**src/rtl/noc_local_eject_buffer.sv**
```systemverilog
// noc_local_eject_buffer
// Local-port ejection stage: one FIFO per virtual channel, each entry tagged with
// the source input port decoded from the controller grant, and a packet-atomic
// round-robin serialiser onto a single valid/ready stream toward the NI.
// A delivered tail (or single) flit returns a one-cycle per-VC free pulse.
// Optional feature macro: NOC_EJECT_PROTOCOL_CHECK_EN adds the sticky o_error
// output and drops stray body/tail flits found at a FIFO front while unlocked.
module noc_local_eject_buffer #(
  parameter int CHANNELS     = 2,
  parameter int FLIT_WIDTH   = 34,
  parameter int BUFFER_DEPTH = 4,
  localparam int VCW = (CHANNELS > 1) ? $clog2(CHANNELS) : 1
) (
  input  logic                                noc_clk,
  input  logic                                noc_rst,
  input  logic [CHANNELS-1:0]                 i_valid,
  input  logic [CHANNELS-1:0][FLIT_WIDTH-1:0] i_flit,
  input  logic [CHANNELS-1:0][4:0]            i_grant,
  output logic [CHANNELS-1:0]                 o_vc_ready,
  output logic [CHANNELS-1:0]                 o_free,
  output logic                                o_valid,
  output logic [FLIT_WIDTH-1:0]               o_flit,
  output logic [VCW-1:0]                      o_vc,
  output logic [2:0]                          o_src_port,
  input  logic                                i_ready
`ifdef NOC_EJECT_PROTOCOL_CHECK_EN
  ,
  output logic                                o_error
`endif
);

  localparam int unsigned NCH = CHANNELS;
  localparam int          AW  = (BUFFER_DEPTH > 1) ? $clog2(BUFFER_DEPTH) : 1;
  localparam int          CW  = AW + 1;
  localparam int          EW  = FLIT_WIDTH + 3;

  typedef enum logic {
    ST_UNLOCKED,
    ST_LOCKED
  } state_e;

  // Storage: {src[2:0], flit}
  logic [EW-1:0]       mem      [CHANNELS][BUFFER_DEPTH];
  logic [AW-1:0]       rd_ptr   [CHANNELS];
  logic [AW-1:0]       wr_ptr   [CHANNELS];
  logic [CW-1:0]       count    [CHANNELS];
  logic [2:0]          src_reg  [CHANNELS];

  logic [CHANNELS-1:0] empty;
  logic [CHANNELS-1:0] full;
  logic [CHANNELS-1:0] push;
  logic [CHANNELS-1:0] pop;
  logic [CHANNELS-1:0] drop;
  logic [CHANNELS-1:0] eligible;
  logic [CHANNELS-1:0] head_in;
  logic [CHANNELS-1:0] bad_grant;
  logic [2:0]          push_src   [CHANNELS];
  logic [EW-1:0]       front      [CHANNELS];
  logic [1:0]          front_type [CHANNELS];

  state_e              state, state_n;
  logic [VCW-1:0]      lock_vc, lock_vc_n;
  logic [VCW-1:0]      rr_ptr, rr_ptr_n;
  logic                held, held_n;
  logic [VCW-1:0]      held_vc, held_vc_n;
  logic [CHANNELS-1:0] free_n;

  logic                found;
  logic [VCW-1:0]      pick;
  logic [VCW-1:0]      rr_idx;
  logic [VCW-1:0]      out_vc;
  logic                hs;
  logic [1:0]          out_type;

  // One-hot grant to port index; anything else is reported as 7.
  function automatic logic [2:0] enc_grant(input logic [4:0] g);
    logic [2:0] r;
    r = 3'd7;
    if ($onehot(g)) begin
      for (int unsigned i = 0; i < 5; i++) begin
        if (g[i]) r = 3'(i);
      end
    end
    return r;
  endfunction

  function automatic logic [VCW-1:0] next_vc(input logic [VCW-1:0] v);
    logic [VCW-1:0] r;
    if (32'(v) == NCH - 1) r = '0;
    else                   r = v + VCW'(1);
    return r;
  endfunction

  assign o_vc_ready = ~full;

  // Per-VC status, front-of-FIFO decode and push qualification
  always_comb begin
    empty     = '0;
    full      = '0;
    push      = '0;
    eligible  = '0;
    head_in   = '0;
    bad_grant = '0;
    for (int unsigned v = 0; v < NCH; v++) begin
      empty[v]      = (count[v] == '0);
      full[v]       = (count[v] == CW'(BUFFER_DEPTH));
      front[v]      = mem[v][rd_ptr[v]];
      front_type[v] = front[v][FLIT_WIDTH-1 -: 2];
      head_in[v]    = i_flit[v][FLIT_WIDTH-2];
      push[v]       = i_valid[v] & ~full[v];
      bad_grant[v]  = push[v] & head_in[v] & ~$onehot(i_grant[v]);
      push_src[v]   = head_in[v] ? enc_grant(i_grant[v]) : src_reg[v];
      eligible[v]   = ~empty[v] & front_type[v][0];
    end
  end

  // FIFO pointers, occupancy and per-VC source latch
  always_ff @(posedge noc_clk or posedge noc_rst) begin
    if (noc_rst) begin
      for (int unsigned v = 0; v < NCH; v++) begin
        rd_ptr[v]  <= '0;
        wr_ptr[v]  <= '0;
        count[v]   <= '0;
        src_reg[v] <= 3'd7;
      end
    end else begin
      for (int unsigned v = 0; v < NCH; v++) begin
        if (push[v]) wr_ptr[v] <= wr_ptr[v] + AW'(1);
        if (pop[v])  rd_ptr[v] <= rd_ptr[v] + AW'(1);
        count[v] <= count[v] + CW'(push[v]) - CW'(pop[v]);
        if (push[v] && head_in[v]) src_reg[v] <= push_src[v];
      end
    end
  end

  // FIFO storage; contents are discarded on reset via the pointers
  always_ff @(posedge noc_clk) begin
    for (int unsigned v = 0; v < NCH; v++) begin
      if (push[v]) mem[v][wr_ptr[v]] <= {push_src[v], i_flit[v]};
    end
  end

  // Round-robin search for a VC with a head/single flit at its front
  always_comb begin
    found  = 1'b0;
    pick   = '0;
    rr_idx = '0;
    for (int unsigned i = 0; i < NCH; i++) begin
      rr_idx = VCW'((32'(rr_ptr) + i) % NCH);
      if (!found && eligible[rr_idx]) begin
        found = 1'b1;
        pick  = rr_idx;
      end
    end
  end

  // Output mux; an unaccepted unlocked offer is pinned to its VC so a newly
  // arriving higher-priority head cannot change o_flit under backpressure.
  always_comb begin
    out_vc  = pick;
    o_valid = found;
    if (state == ST_LOCKED) begin
      out_vc  = lock_vc;
      o_valid = ~empty[lock_vc];
    end else if (held) begin
      out_vc  = held_vc;
      o_valid = ~empty[held_vc];
    end
    o_flit     = o_valid ? front[out_vc][FLIT_WIDTH-1:0] : '0;
    o_src_port = o_valid ? front[out_vc][EW-1 -: 3]      : '0;
    o_vc       = o_valid ? out_vc                        : '0;
    hs         = o_valid & i_ready;
    out_type   = o_flit[FLIT_WIDTH-1 -: 2];
  end

  // Pop on handshake, plus any protocol drops
  always_comb begin
    pop = drop;
    for (int unsigned v = 0; v < NCH; v++) begin
      if (hs && out_vc == VCW'(v)) pop[v] = 1'b1;
    end
  end

`ifdef NOC_EJECT_PROTOCOL_CHECK_EN
  logic err_now;

  // Stray body/tail at a front while unlocked is dropped; flag all violations
  always_comb begin
    drop = '0;
    for (int unsigned v = 0; v < NCH; v++) begin
      drop[v] = (state == ST_UNLOCKED) & ~empty[v] & ~front_type[v][0];
    end
    err_now = (|bad_grant) | (|drop) |
              ((state == ST_LOCKED) & ~empty[lock_vc] & front_type[lock_vc][0]);
  end

  // Sticky protocol error flag
  always_ff @(posedge noc_clk or posedge noc_rst) begin
    if (noc_rst) o_error <= 1'b0;
    else if (err_now) o_error <= 1'b1;
  end
`else
  assign drop = '0;
`endif

  // Output FSM state, lock/hold tracking and registered free pulse
  always_ff @(posedge noc_clk or posedge noc_rst) begin
    if (noc_rst) begin
      state   <= ST_UNLOCKED;
      lock_vc <= '0;
      rr_ptr  <= '0;
      held    <= 1'b0;
      held_vc <= '0;
      o_free  <= '0;
    end else begin
      state   <= state_n;
      lock_vc <= lock_vc_n;
      rr_ptr  <= rr_ptr_n;
      held    <= held_n;
      held_vc <= held_vc_n;
      o_free  <= free_n;
    end
  end

  // Next-state: head locks, tail/single releases and advances the pointer
  always_comb begin
    state_n   = state;
    lock_vc_n = lock_vc;
    rr_ptr_n  = rr_ptr;
    held_n    = 1'b0;
    held_vc_n = held_vc;
    free_n    = '0;
    if (hs) begin
      if (state == ST_UNLOCKED) begin
        if (out_type == 2'b01) begin
          state_n   = ST_LOCKED;
          lock_vc_n = out_vc;
        end else begin
          rr_ptr_n       = next_vc(out_vc);
          free_n[out_vc] = 1'b1;
        end
      end else if (out_type[1]) begin
        state_n        = ST_UNLOCKED;
        rr_ptr_n       = next_vc(out_vc);
        free_n[out_vc] = 1'b1;
      end
    end else if (o_valid && state == ST_UNLOCKED) begin
      held_n    = 1'b1;
      held_vc_n = out_vc;
    end
  end

endmodule

```
**config.mk**
```make
export PLATFORM = asap7
export DESIGN_NAME = noc_local_eject_buffer
export DESIGN_NICKNAME = d
export VERILOG_FILES = /design/src/rtl/noc_local_eject_buffer.sv
export SDC_FILE = /design/constraint.sdc
export NUM_CORES = 1
export LEC_CHECK = 0
export BUFFER_PORTS_ARGS = -buffer_cell BUFx4_ASAP7_75t_R
export CAP_MARGIN = 30
export CORE_MARGIN = 1
export CORE_UTILIZATION = 65
export CORNER = BC
export DETAILED_ROUTE_END_ITERATION = 10
export GPL_TIMING_DRIVEN = 0
export PLACE_DENSITY_LB_ADDON = 0.3
export SLEW_MARGIN = 15
export SYNTH_ARGS = -nofsm -noshare
export SYNTH_HDL_FRONTEND = slang
export SYNTH_SLANG_ARGS = --single-unit
export TNS_END_PERCENT = 1
```
**constraint.sdc**
```tcl
# times in ps, capacitances in fF
create_clock -name noc_clk -period 800 [get_ports noc_clk]
set_clock_uncertainty 15 [all_clocks]
set_input_delay 40 -clock noc_clk [delete_from_list [all_inputs] [get_ports noc_clk]]
set_output_delay 40 -clock noc_clk [all_outputs]
set_load 1 [all_outputs]
```
; ---- After elaboration in Yosys (flattened, before gate mapping)
; Memories as Yosys holds them, arrays and structs flattened.
; Cells that the tools add are included.
[classes]
add_sub_neg = 18
n_lt_le_gt_ge = 13
muxes = 67
n_eq_ne = 7
n_bitwise = 20
reduce_logical = 15
[op_table]
columns = op, n
row1 = 37-bit 2-to-1 mux, 9
row2 = 148-bit 2-to-1 mux, 2
row3 = 37-bit binary-select mux with 2-bit select, 2
row4 = 37-bit demux with 2-bit select, 2
row5 = 3-bit 2-to-1 mux, 15
row6 = 34-bit 2-to-1 mux, 1
row7 = 1-bit 2-to-1 mux, 31
row8 = 3-bit by 1-bit adder with 3-bit output, 4
row9 = 3-bit greater-or-equal comparator (second input constant), 4
row10 = 2-bit inverter with 3-bit output, 4
row11 = 1-bit by 2-bit < comparator with 1-bit output (second input constant), 5
row12 = 1-bit logical AND, 9
row13 = 1-bit inverter, 9
row14 = 1-bit by 1-bit adder with 2-bit output, 4
row15 = 2-bit by 1-bit adder with 2-bit output (second input constant), 4
row16 = 2-bit 2-to-1 mux, 4
row17 = 2-bit by 2-bit adder with 3-bit output, 2
row18 = 3-bit by 1-bit equality test with 1-bit output (second input constant), 2
row19 = 3-bit equality test (second input constant), 2
row20 = 3-bit zero test, 2
row21 = 3-bit by 1-bit < comparator with 1-bit output (second input constant), 2
row22 = 3-bit AND reduction, 2
row23 = 3-bit by 1-bit subtractor with 3-bit output, 2
row24 = 1-bit AND, 5
row25 = 10 further kinds, 12
[totals]
n_memories = 1
word_cells = 155
mem_bits_rw = 296
out_inout_bits = 43
register_bits = 27
[mem_list]
columns = name, depth, width, rd, rd_clocked_by_memory_dff, wr, line
row1 = mem, 2, 148, 2, 0, 2, 43  ; logic [EW-1:0] mem [CHANNELS][BUFFER_DEPTH];

; ---- Logic depth before layout (Yosys ltp)
; Gate-level depths: netlist of run 1.
[depth]
word_depth = 22
ltp_mapped = 12
ltp_nobuf = 10

; ---- Least setup slack after synthesis of run 1
; No wires, ideal clock.
[synth_timing]
path_kind = reg-to-reg
startpoint = register rd_ptr[0] (netlist bit)
endpoint = register count[2] (netlist bit)
t_arrival_ps = 278.9
t_required_ps = 770.3
period_less_slack_ps = 308.6
path_buffers = 2
path_stages_with_launch = 12
path_slack_ps = 491.4
setup_time_ps = 14.7
cell_sequence = DFFASRHQNx1 BUFx3 OA211x2 OA21x2 OR4x1 BUFx6f AND3x2 XNOR2x1 OR2x2 FAx1 XOR2x2 XNOR2x2
[synth_via]
elab_chain_len = 17
word_cells_on_any_way = 23
classes_between = add/sub (1) / mux (16) / bitwise (3) / reduce/logical (3)
[synth_lines]
columns = item, line
row1 = "start, declared", 44  ; logic [AW-1:0] rd_ptr [CHANNELS];
row2 = "start signal, assigned by index", 129  ; if (pop[v]) rd_ptr[v] <= rd_ptr[v] + AW'(1);
row3 = 2-bit inverter with 3-bit output (implied by the code) *, 107  ; front[v] = mem[v][rd_ptr[v]];
row4 = 37-bit binary-select mux with 2-bit select *, 107
row5 = 37-bit 2-to-1 mux (implied by the code) * (2 in a row), 107
row6 = 1-bit AND *, 113  ; eligible[v] = ~empty[v] & front_type[v][0];
row7 = 1-bit 2-to-1 mux (implied by the code) (2 in a row), 150  ; if (!found && eligible[rr_idx]) begin
row8 = 1-bit 2-to-1 mux, 150
row9 = 1-bit zero test, 150
row10 = 1-bit logical AND, 150
row11 = 1-bit 2-to-1 mux, 150
row12 = 1-bit 2-to-1 mux, 165  ; end else if (held) begin
row13 = 1-bit 2-to-1 mux, 162  ; if (state == ST_LOCKED) begin
row14 = 1-bit AND, 172  ; hs = o_valid & i_ready;
row15 = 1-bit logical AND *, 180  ; if (hs && out_vc == VCW'(v)) pop[v] = 1'b1;
row16 = 1-bit 2-to-1 mux *, 180
row17 = 3-bit by 1-bit subtractor with 3-bit output *, 130  ; count[v] <= count[v] + CW'(push[v]) - CW'(pop[v]);
row18 = "end signal, assigned by index", 130
row19 = "end, declared", 46  ; logic [CW-1:0] count [CHANNELS];
; Every way passes the cells marked *; elsewhere a longest branch is shown, timed or not. The select of a mux whose other input is x is not followed.
; A chain may end at the register's enable or synchronous reset.

; ---- Final worst setup path of run 1
[layout_timing]
startpoint = register rd_ptr[3] (netlist bit)
endpoint = output o_flit[32]
[layout_via]
elab_chain_len = 18
word_cells_on_any_way = 24
classes_between = mux (19) / bitwise (3) / reduce/logical (2)
[layout_lines]
columns = item, line
row1 = 2-bit inverter with 3-bit output (implied by the code) *, 107
row2 = 37-bit binary-select mux with 2-bit select *, 107
row3 = 37-bit 2-to-1 mux (implied by the code) * (2 in a row), 107
row4 = 1-bit AND, 113
row5 = 1-bit 2-to-1 mux (implied by the code) (2 in a row), 150
row6 = 1-bit 2-to-1 mux, 150
row7 = 1-bit zero test, 150
row8 = 1-bit logical AND, 150
row9 = 1-bit 2-to-1 mux, 150
row10 = 1-bit 2-to-1 mux, 165
row11 = 1-bit 2-to-1 mux, 162
row12 = 1-bit inverter with 2-bit output (implied by the code), 169  ; o_flit = o_valid ? front[out_vc][FLIT_WIDTH-1:0] : '0;
row13 = 37-bit 2-to-1 mux (3 in a row), -
row14 = 34-bit 2-to-1 mux *, 169
row15 = "end, declared", 22  ; output logic [FLIT_WIDTH-1:0] o_flit,
; Marked as above.

==> metrics.yaml, run 1 <==
status:
  run_status: "completed"
power:
  p_leak_nw: 165
  vdd_drop_max_mv: 4.35
  p_total_mw: 4.16
  p_per_area_nw_per_um2: 15500
sta:
  tightest_slew_ps: 186
  finalSetupViolations: 0
  rsz0062_at_grt: "false"
  slew_headroom_pct: 42.0
  finalHoldViolCount: 0
  fin_crit_ps: 386
  finalSetupTns_ps: 0
  fmax_ghz: 2.59
  drv_slew: 0
  fin_crit_sh_pct: 48.2
routing:
  drt-initial-drc-count: 475
  wl_mm: 5.38
  post_drt_wl_per_cell_um: 2.24
  route.detailed.drc: 0
  firstDrtPassIters: 4
  vias: 17920
  ant_nets: 0
  via_per_inst: 7.48
clock_network:
  clkTransAtPathRegs_ps: 13
  htree_levels: 2
  cts.root.buffer_cell: "BUFx4"
  cts_tree: "built"
  cts.sinks: 323
  cts_buffers: 37
  clk_latency_ps: 72
  cts_buffer_depth: 3
synthesis:
  synth-seq-area-share_pct: 43.3
  synth_flop_cell: "DFFHQNx1"
  synth_simple_gate_area_share_pct: 25.4
  synth_fa_ha_area_share_pct: 0.183
  synth_comb_area_leader: "simple AND/OR/NAND/NOR gates"
  ys_warn_count: 1
  synth_compound_area_share_pct: 21.7
  syn_area_um2: 223
  async_flop_share_pct: 8.36
  synth_xor_area_share_pct: 1.16
  ys_seq_elements: 323
  synthCells: 1786
  syn_avg_cell_area_um2: 0.125
  synth_cell_types: 36
layout:
  area_delta_synth_final_pct: 20.6
  mostFrequentLayoutCells: "BUFx2 (377), AO21x1 (300), DFFHQNx1 (296), NOR2x1 (226), INVx1 (179)"
  drive_gt1_share_pct: 37.0
  nNetsFinal: 2319
  largest_register_ffs: 296
  final_common_cell: "BUFx2"
  diodes: 0
setup_path:
  crit_type: "register to output port"
  startpoint_type: "register"
  cp_max_fo: 10
  end_kind: "output port"
  crit_required_ps: 745
  worstPathArrival_ps: 331
placement:
  dp_hpwl_mm: 3.56
  place.port_buffers: 122
  place_congestion: 0.590
floorplan:
  io_pins: 126
  die_w_um: 20.5
  dieArea_um2: 421
  core_area_um2: 339
  rows: 68
  start_util_pct: 65.7
  die-height_um: 20.5
global_route:
  grtUsageTotal_pct: 15.2
  grt_pass1_vias: 16422
  globalRouteOverflowTotal: 0
  grt_pass1_wl_mm: 8.18
  grt_start_max_net_pins: 28
worst_hold_path:
  hp-class: "input pin to register"
job:
  max-cap-violations: 0
[per-layer routing]
metal	routed length, µm	up-vias	track usage (%)	part of all wire (%)
M3	2790	1465	33.7	52
M2	1700	9493	33.8	32
M4	710	186	2.79	13
M7	0	-	0	0
M5	173	2	3.13	3.2
M6	0	0	0	0
M1	-	6774	-	-
[timing repair]
| action | in CTS | in global routing |
|---|---|---|
| gates resized for setup | 0 | 0 |
| setup buffers | 0 | 0 |
| hold buffers | 254 | 7 |
| hold endpoints to repair | 291 | 16 |
[synthesized netlist by cell type (all sizes together), types with 7 or more instances]
library cell / number / share of area, %
BUF: 135 / 4.7
OA21: 13 / 0.60
OR2: 14 / 0.55
OA211: 152 / 8.0
XNOR2: 13 / 0.94
OAI21: 9 / 0.47
AO21: 300 / 12
INV: 180 / 3.5
AND4: 7 / 0.32
DFFASRHQN: 27 / 4.6
NAND2: 163 / 6.4
AND3: 89 / 3.5
AOI21: 9 / 0.47
OR3: 80 / 3.1
AND2: 54 / 2.1
DFFHQN: 296 / 39
NOR2: 226 / 8.9
[logic make-up (layout without fill, tap and decap cells)]
group / Yosys count / in the layout
buffers and inverters: 315 / 763
other: 1 / 27
xor gates and xnor gates: 16 / 16
DFF: 323 / 323
AOI/OAI and AO/OA: 489 / 489
adders and majority gates: 2 / 2
and+or+nand+nor: 640 / 640
[stage by stage]
stage | area, µm² | std cells | util [%] | setup slack [ps] | hold slack, ps
finish | 269 | 2396 | 79.2 | 414 | 2.04
global route | 269 | 2396 | 79.2 | 406 | 0.327
CTS | 268 | 2389 | 79.1 | 417 | 0.0757
detailed placement | 240 | 2070 | 70.9 | 474 | 24.7
global placement | 240 | 2070 | 70.9 | 477 | 23.6
floorplan | 224 | 1812 | - | 491 | 22.6
[critical path, stage by stage (launching register included)]
cell and delay (ps):
DFFASRHQNx1 44, BUFx3 22, OA211x2 35, OA211x2 27
OR4x1 29, BUFx6f 17, BUFx3 21, BUFx3 22
AND2x2 18, BUFx4 18
[area by class of cell]
type / instances / area, µm²
Timing Repair Buffer: 383 / 31.5
Clock buffer: 62 / 9.04
Tie cell: 27 / 1.18
Buffer: 135 / 10.5
Clock inverter: 3 / 0.219
Fill cell: 1502 / 70.5
Tap cell: 136 / 3.97
Multi-Input combinational cell: 1147 / 108
Inverter: 180 / 7.89
Sequential cell: 323 / 96.5
[path summary, 6_finish.rpt]
| path | from | endpoint | slack (ps) | depth (start not counted) |
|---|---|---|---|---|
| worst max-delay path | rd_ptr[3] | o_flit[32] | 414 | 9 |
| worst min-delay path | i_flit[38] | mem[0][226] | 2 | 4 |
| worst max register to register | rd_ptr[3] | count[2] | 465 | 11 |
| worst min register to register | src_reg[1] | src_reg[1] | 25 | 1 |
| max in group asynchronous | noc_rst | src_reg[3] | 695 | 2 |
| min in group asynchronous | noc_rst | o_free[0] | 6 | 2 |
[report_power, final]
group          switching [mW]  internal [mW]
Sequential              0.219           1.18
Clock                   0.219          0.278
Combinational            1.05           1.22
Note: power is estimated with default switching activity, not from simulation.
==> inputs of run 2 (changes only) <==
Settings changed: CORE_UTILIZATION 65 to 61.
Clock period 800 ps to 360 ps, I/O delays scaled along.
==> run 2 against run 1 <==
Critical path depth unchanged. Worst hold slack better by 1.2 ps. Cell area up 5.4%. Wire length up 5.0%. Critical endpoint is now o_flit[26].
==> metrics.yaml, run 2 (synthesis gave the netlist of run 1 again) <==
power:
  p_per_area_nw_per_um2: 33000
  p_leak_nw: 174
  p_total_mw: 9.35
  vdd_drop_max_mv: 8.57
  pwr-share-clk_pct: 11.9
  p_comb_share_pct: 55.0
  switching_share_pct: 35.6
  p_seq_share_pct: 33.1
  power.net_switching_mw: 3.33
  p_int_mw: 6.02
routing:
  vias: 18652
  wl_mm: 5.64
  via_per_inst: 7.20
  ant_nets: 0
  post_drt_wl_per_cell_um: 2.18
  route.detailed.drc: 0
  firstDrtPassIters: 4
  drt-initial-drc-count: 381
placement:
  dp_slack_ps: 33.6
  place.port_buffers: 122
  dp_hpwl_mm: 3.61
  place_congestion: 0.583
floorplan:
  start_util_pct: 61.8
  core_area_um2: 360
  rows: 70
  io_pins: 126
  die-height_um: 21.1
  die_w_um: 21.1
  dieArea_um2: 446
layout:
  diodes: 0
  largest_register_ffs: 296
  nNetsFinal: 2512
  final_common_cell: "BUFx2"
  regArea_um2: 96.5
  mostFrequentLayoutCells: "BUFx2 (562), AO21x1 (300), DFFHQNx1 (296), NOR2x1 (226), INVx1 (179)"
  drive_gt1_share_pct: 42.0
  fillers: 1653
  area_delta_synth_final_pct: 27.1
  multi_input_area_um2: 108
sta:
  rsz0062_at_grt: "true"
  tightest_slew_ps: 186
  finalSetupViolations: 0
  finalHoldViolCount: 0
  fin_crit_sh_pct: 97.5
  slew_headroom_pct: 41.8
  drv_slew: 0
  fmax_ghz: 2.85
  fin_crit_ps: 351
  setup_ws_ps: 8.99
  finalSetupTns_ps: 0
setup_path:
  crit_required_ps: 327
  worstPathArrival_ps: 318
  crit_type: "register to output port"
  startpoint_type: "register"
  end_kind: "output port"
  cp_max_fo: 10
job:
  max-cap-violations: 0
clock_network:
  cts.sinks: 323
  cts_buffer_depth: 3
  clkTransAtPathRegs_ps: 12
  clk_latency_ps: 74
  cts.root.buffer_cell: "BUFx4"
  cts_buffers: 39
  htree_levels: 2
  cts_tree: "built"
global_route:
  grt_pass1_vias: 17288
  grtUsageTotal_pct: 15.0
  globalRouteOverflowTotal: 0
  grt_pass1_wl_mm: 8.76
  grt_start_max_net_pins: 28
worst_hold_path:
  hp-class: "input pin to async pin"
status:
  run_status: "completed"
## run 2: final cells by class
type | instances | area share [%]
Multi-Input combinational cell | 1147 | 38.1
Sequential cell | 323 | 34.1
Timing Repair Buffer | 575 | 16.1
Buffer | 134 | 3.71
Clock buffer | 65 | 3.25
Inverter | 180 | 2.79
Tap cell | 140 | 1.44
Tie cell | 27 | 0.417
Clock inverter | 1 | 0.113
## run 2: metal layers
| layer | track usage [%] | vias to the layer above | wire length (µm) |
|---|---|---|---|
| M1 | - | 7159 | - |
| M4 | 3.57 | 171 | 682 |
| M5 | 2.84 | 4 | 148 |
| M6 | 0 | 0 | 1 |
| M2 | 32.6 | 9877 | 1840 |
| M3 | 33.4 | 1441 | 2970 |
| M7 | 0 | - | 0 |
## run 2: worst max-delay path, cell delays in order, from the launching register on
cell,delay [ps]
DFFASRHQNx1,42
BUFx6f,16
NAND2x1,6
OA211x2,30
OA211x2,28
OAI21x1,24
BUFx2,32
OR3x1,17
AND3x1,22
BUFx4,20
## run 2: what timing repair did
action,in CTS,in global routing
setup endpoints to repair,5,34
resized for setup,0,5
hold buffers,430,16
hold endpoints to repair,342,35
setup buffers,2,5
## run 2: path summary, 6_finish.rpt
path                            start  cells after the start  slack [ps]           to
max                         rd_ptr[2]                      9           9   o_flit[26]
min                           noc_rst                      4           3    o_free[0]
max reg2reg                 rd_ptr[2]                     12          26     count[2]
min reg2reg                src_reg[4]                      1          25   src_reg[4]
max in group asynchronous     noc_rst                      4         254   src_reg[5]
min in group noc_clk       i_flit[66]                      6           4  mem[0][219]
## run 2: stage by stage
step | std cells | cell area [µm²] | hold WS [ps] | util (%)
2_1_floorplan | 1812 | 224 | 6.58 | -
3_3_place_gp | 2074 | 240 | 23.6 | 66.7
3_5_place_dp | 2074 | 240 | 24.6 | 66.7
4_1_cts | 2572 | 281 | -26.6 | 78.1
5_1_grt | 2592 | 283 | 1.52 | 78.6
6_report | 2592 | 283 | 3.19 | 78.6
## run 2: power groups by stage
stage / sequential, mW / combinational [mW] / clock (mW)
floorplan: 3.09 / 3.72 / 0
global placement: 3.12 / 4.70 / 0
detailed placement: 3.13 / 4.74 / 0
CTS: 3.09 / 5.04 / 1.11
global route: 3.13 / 5.30 / 1.16
finish: 3.10 / 5.14 / 1.12
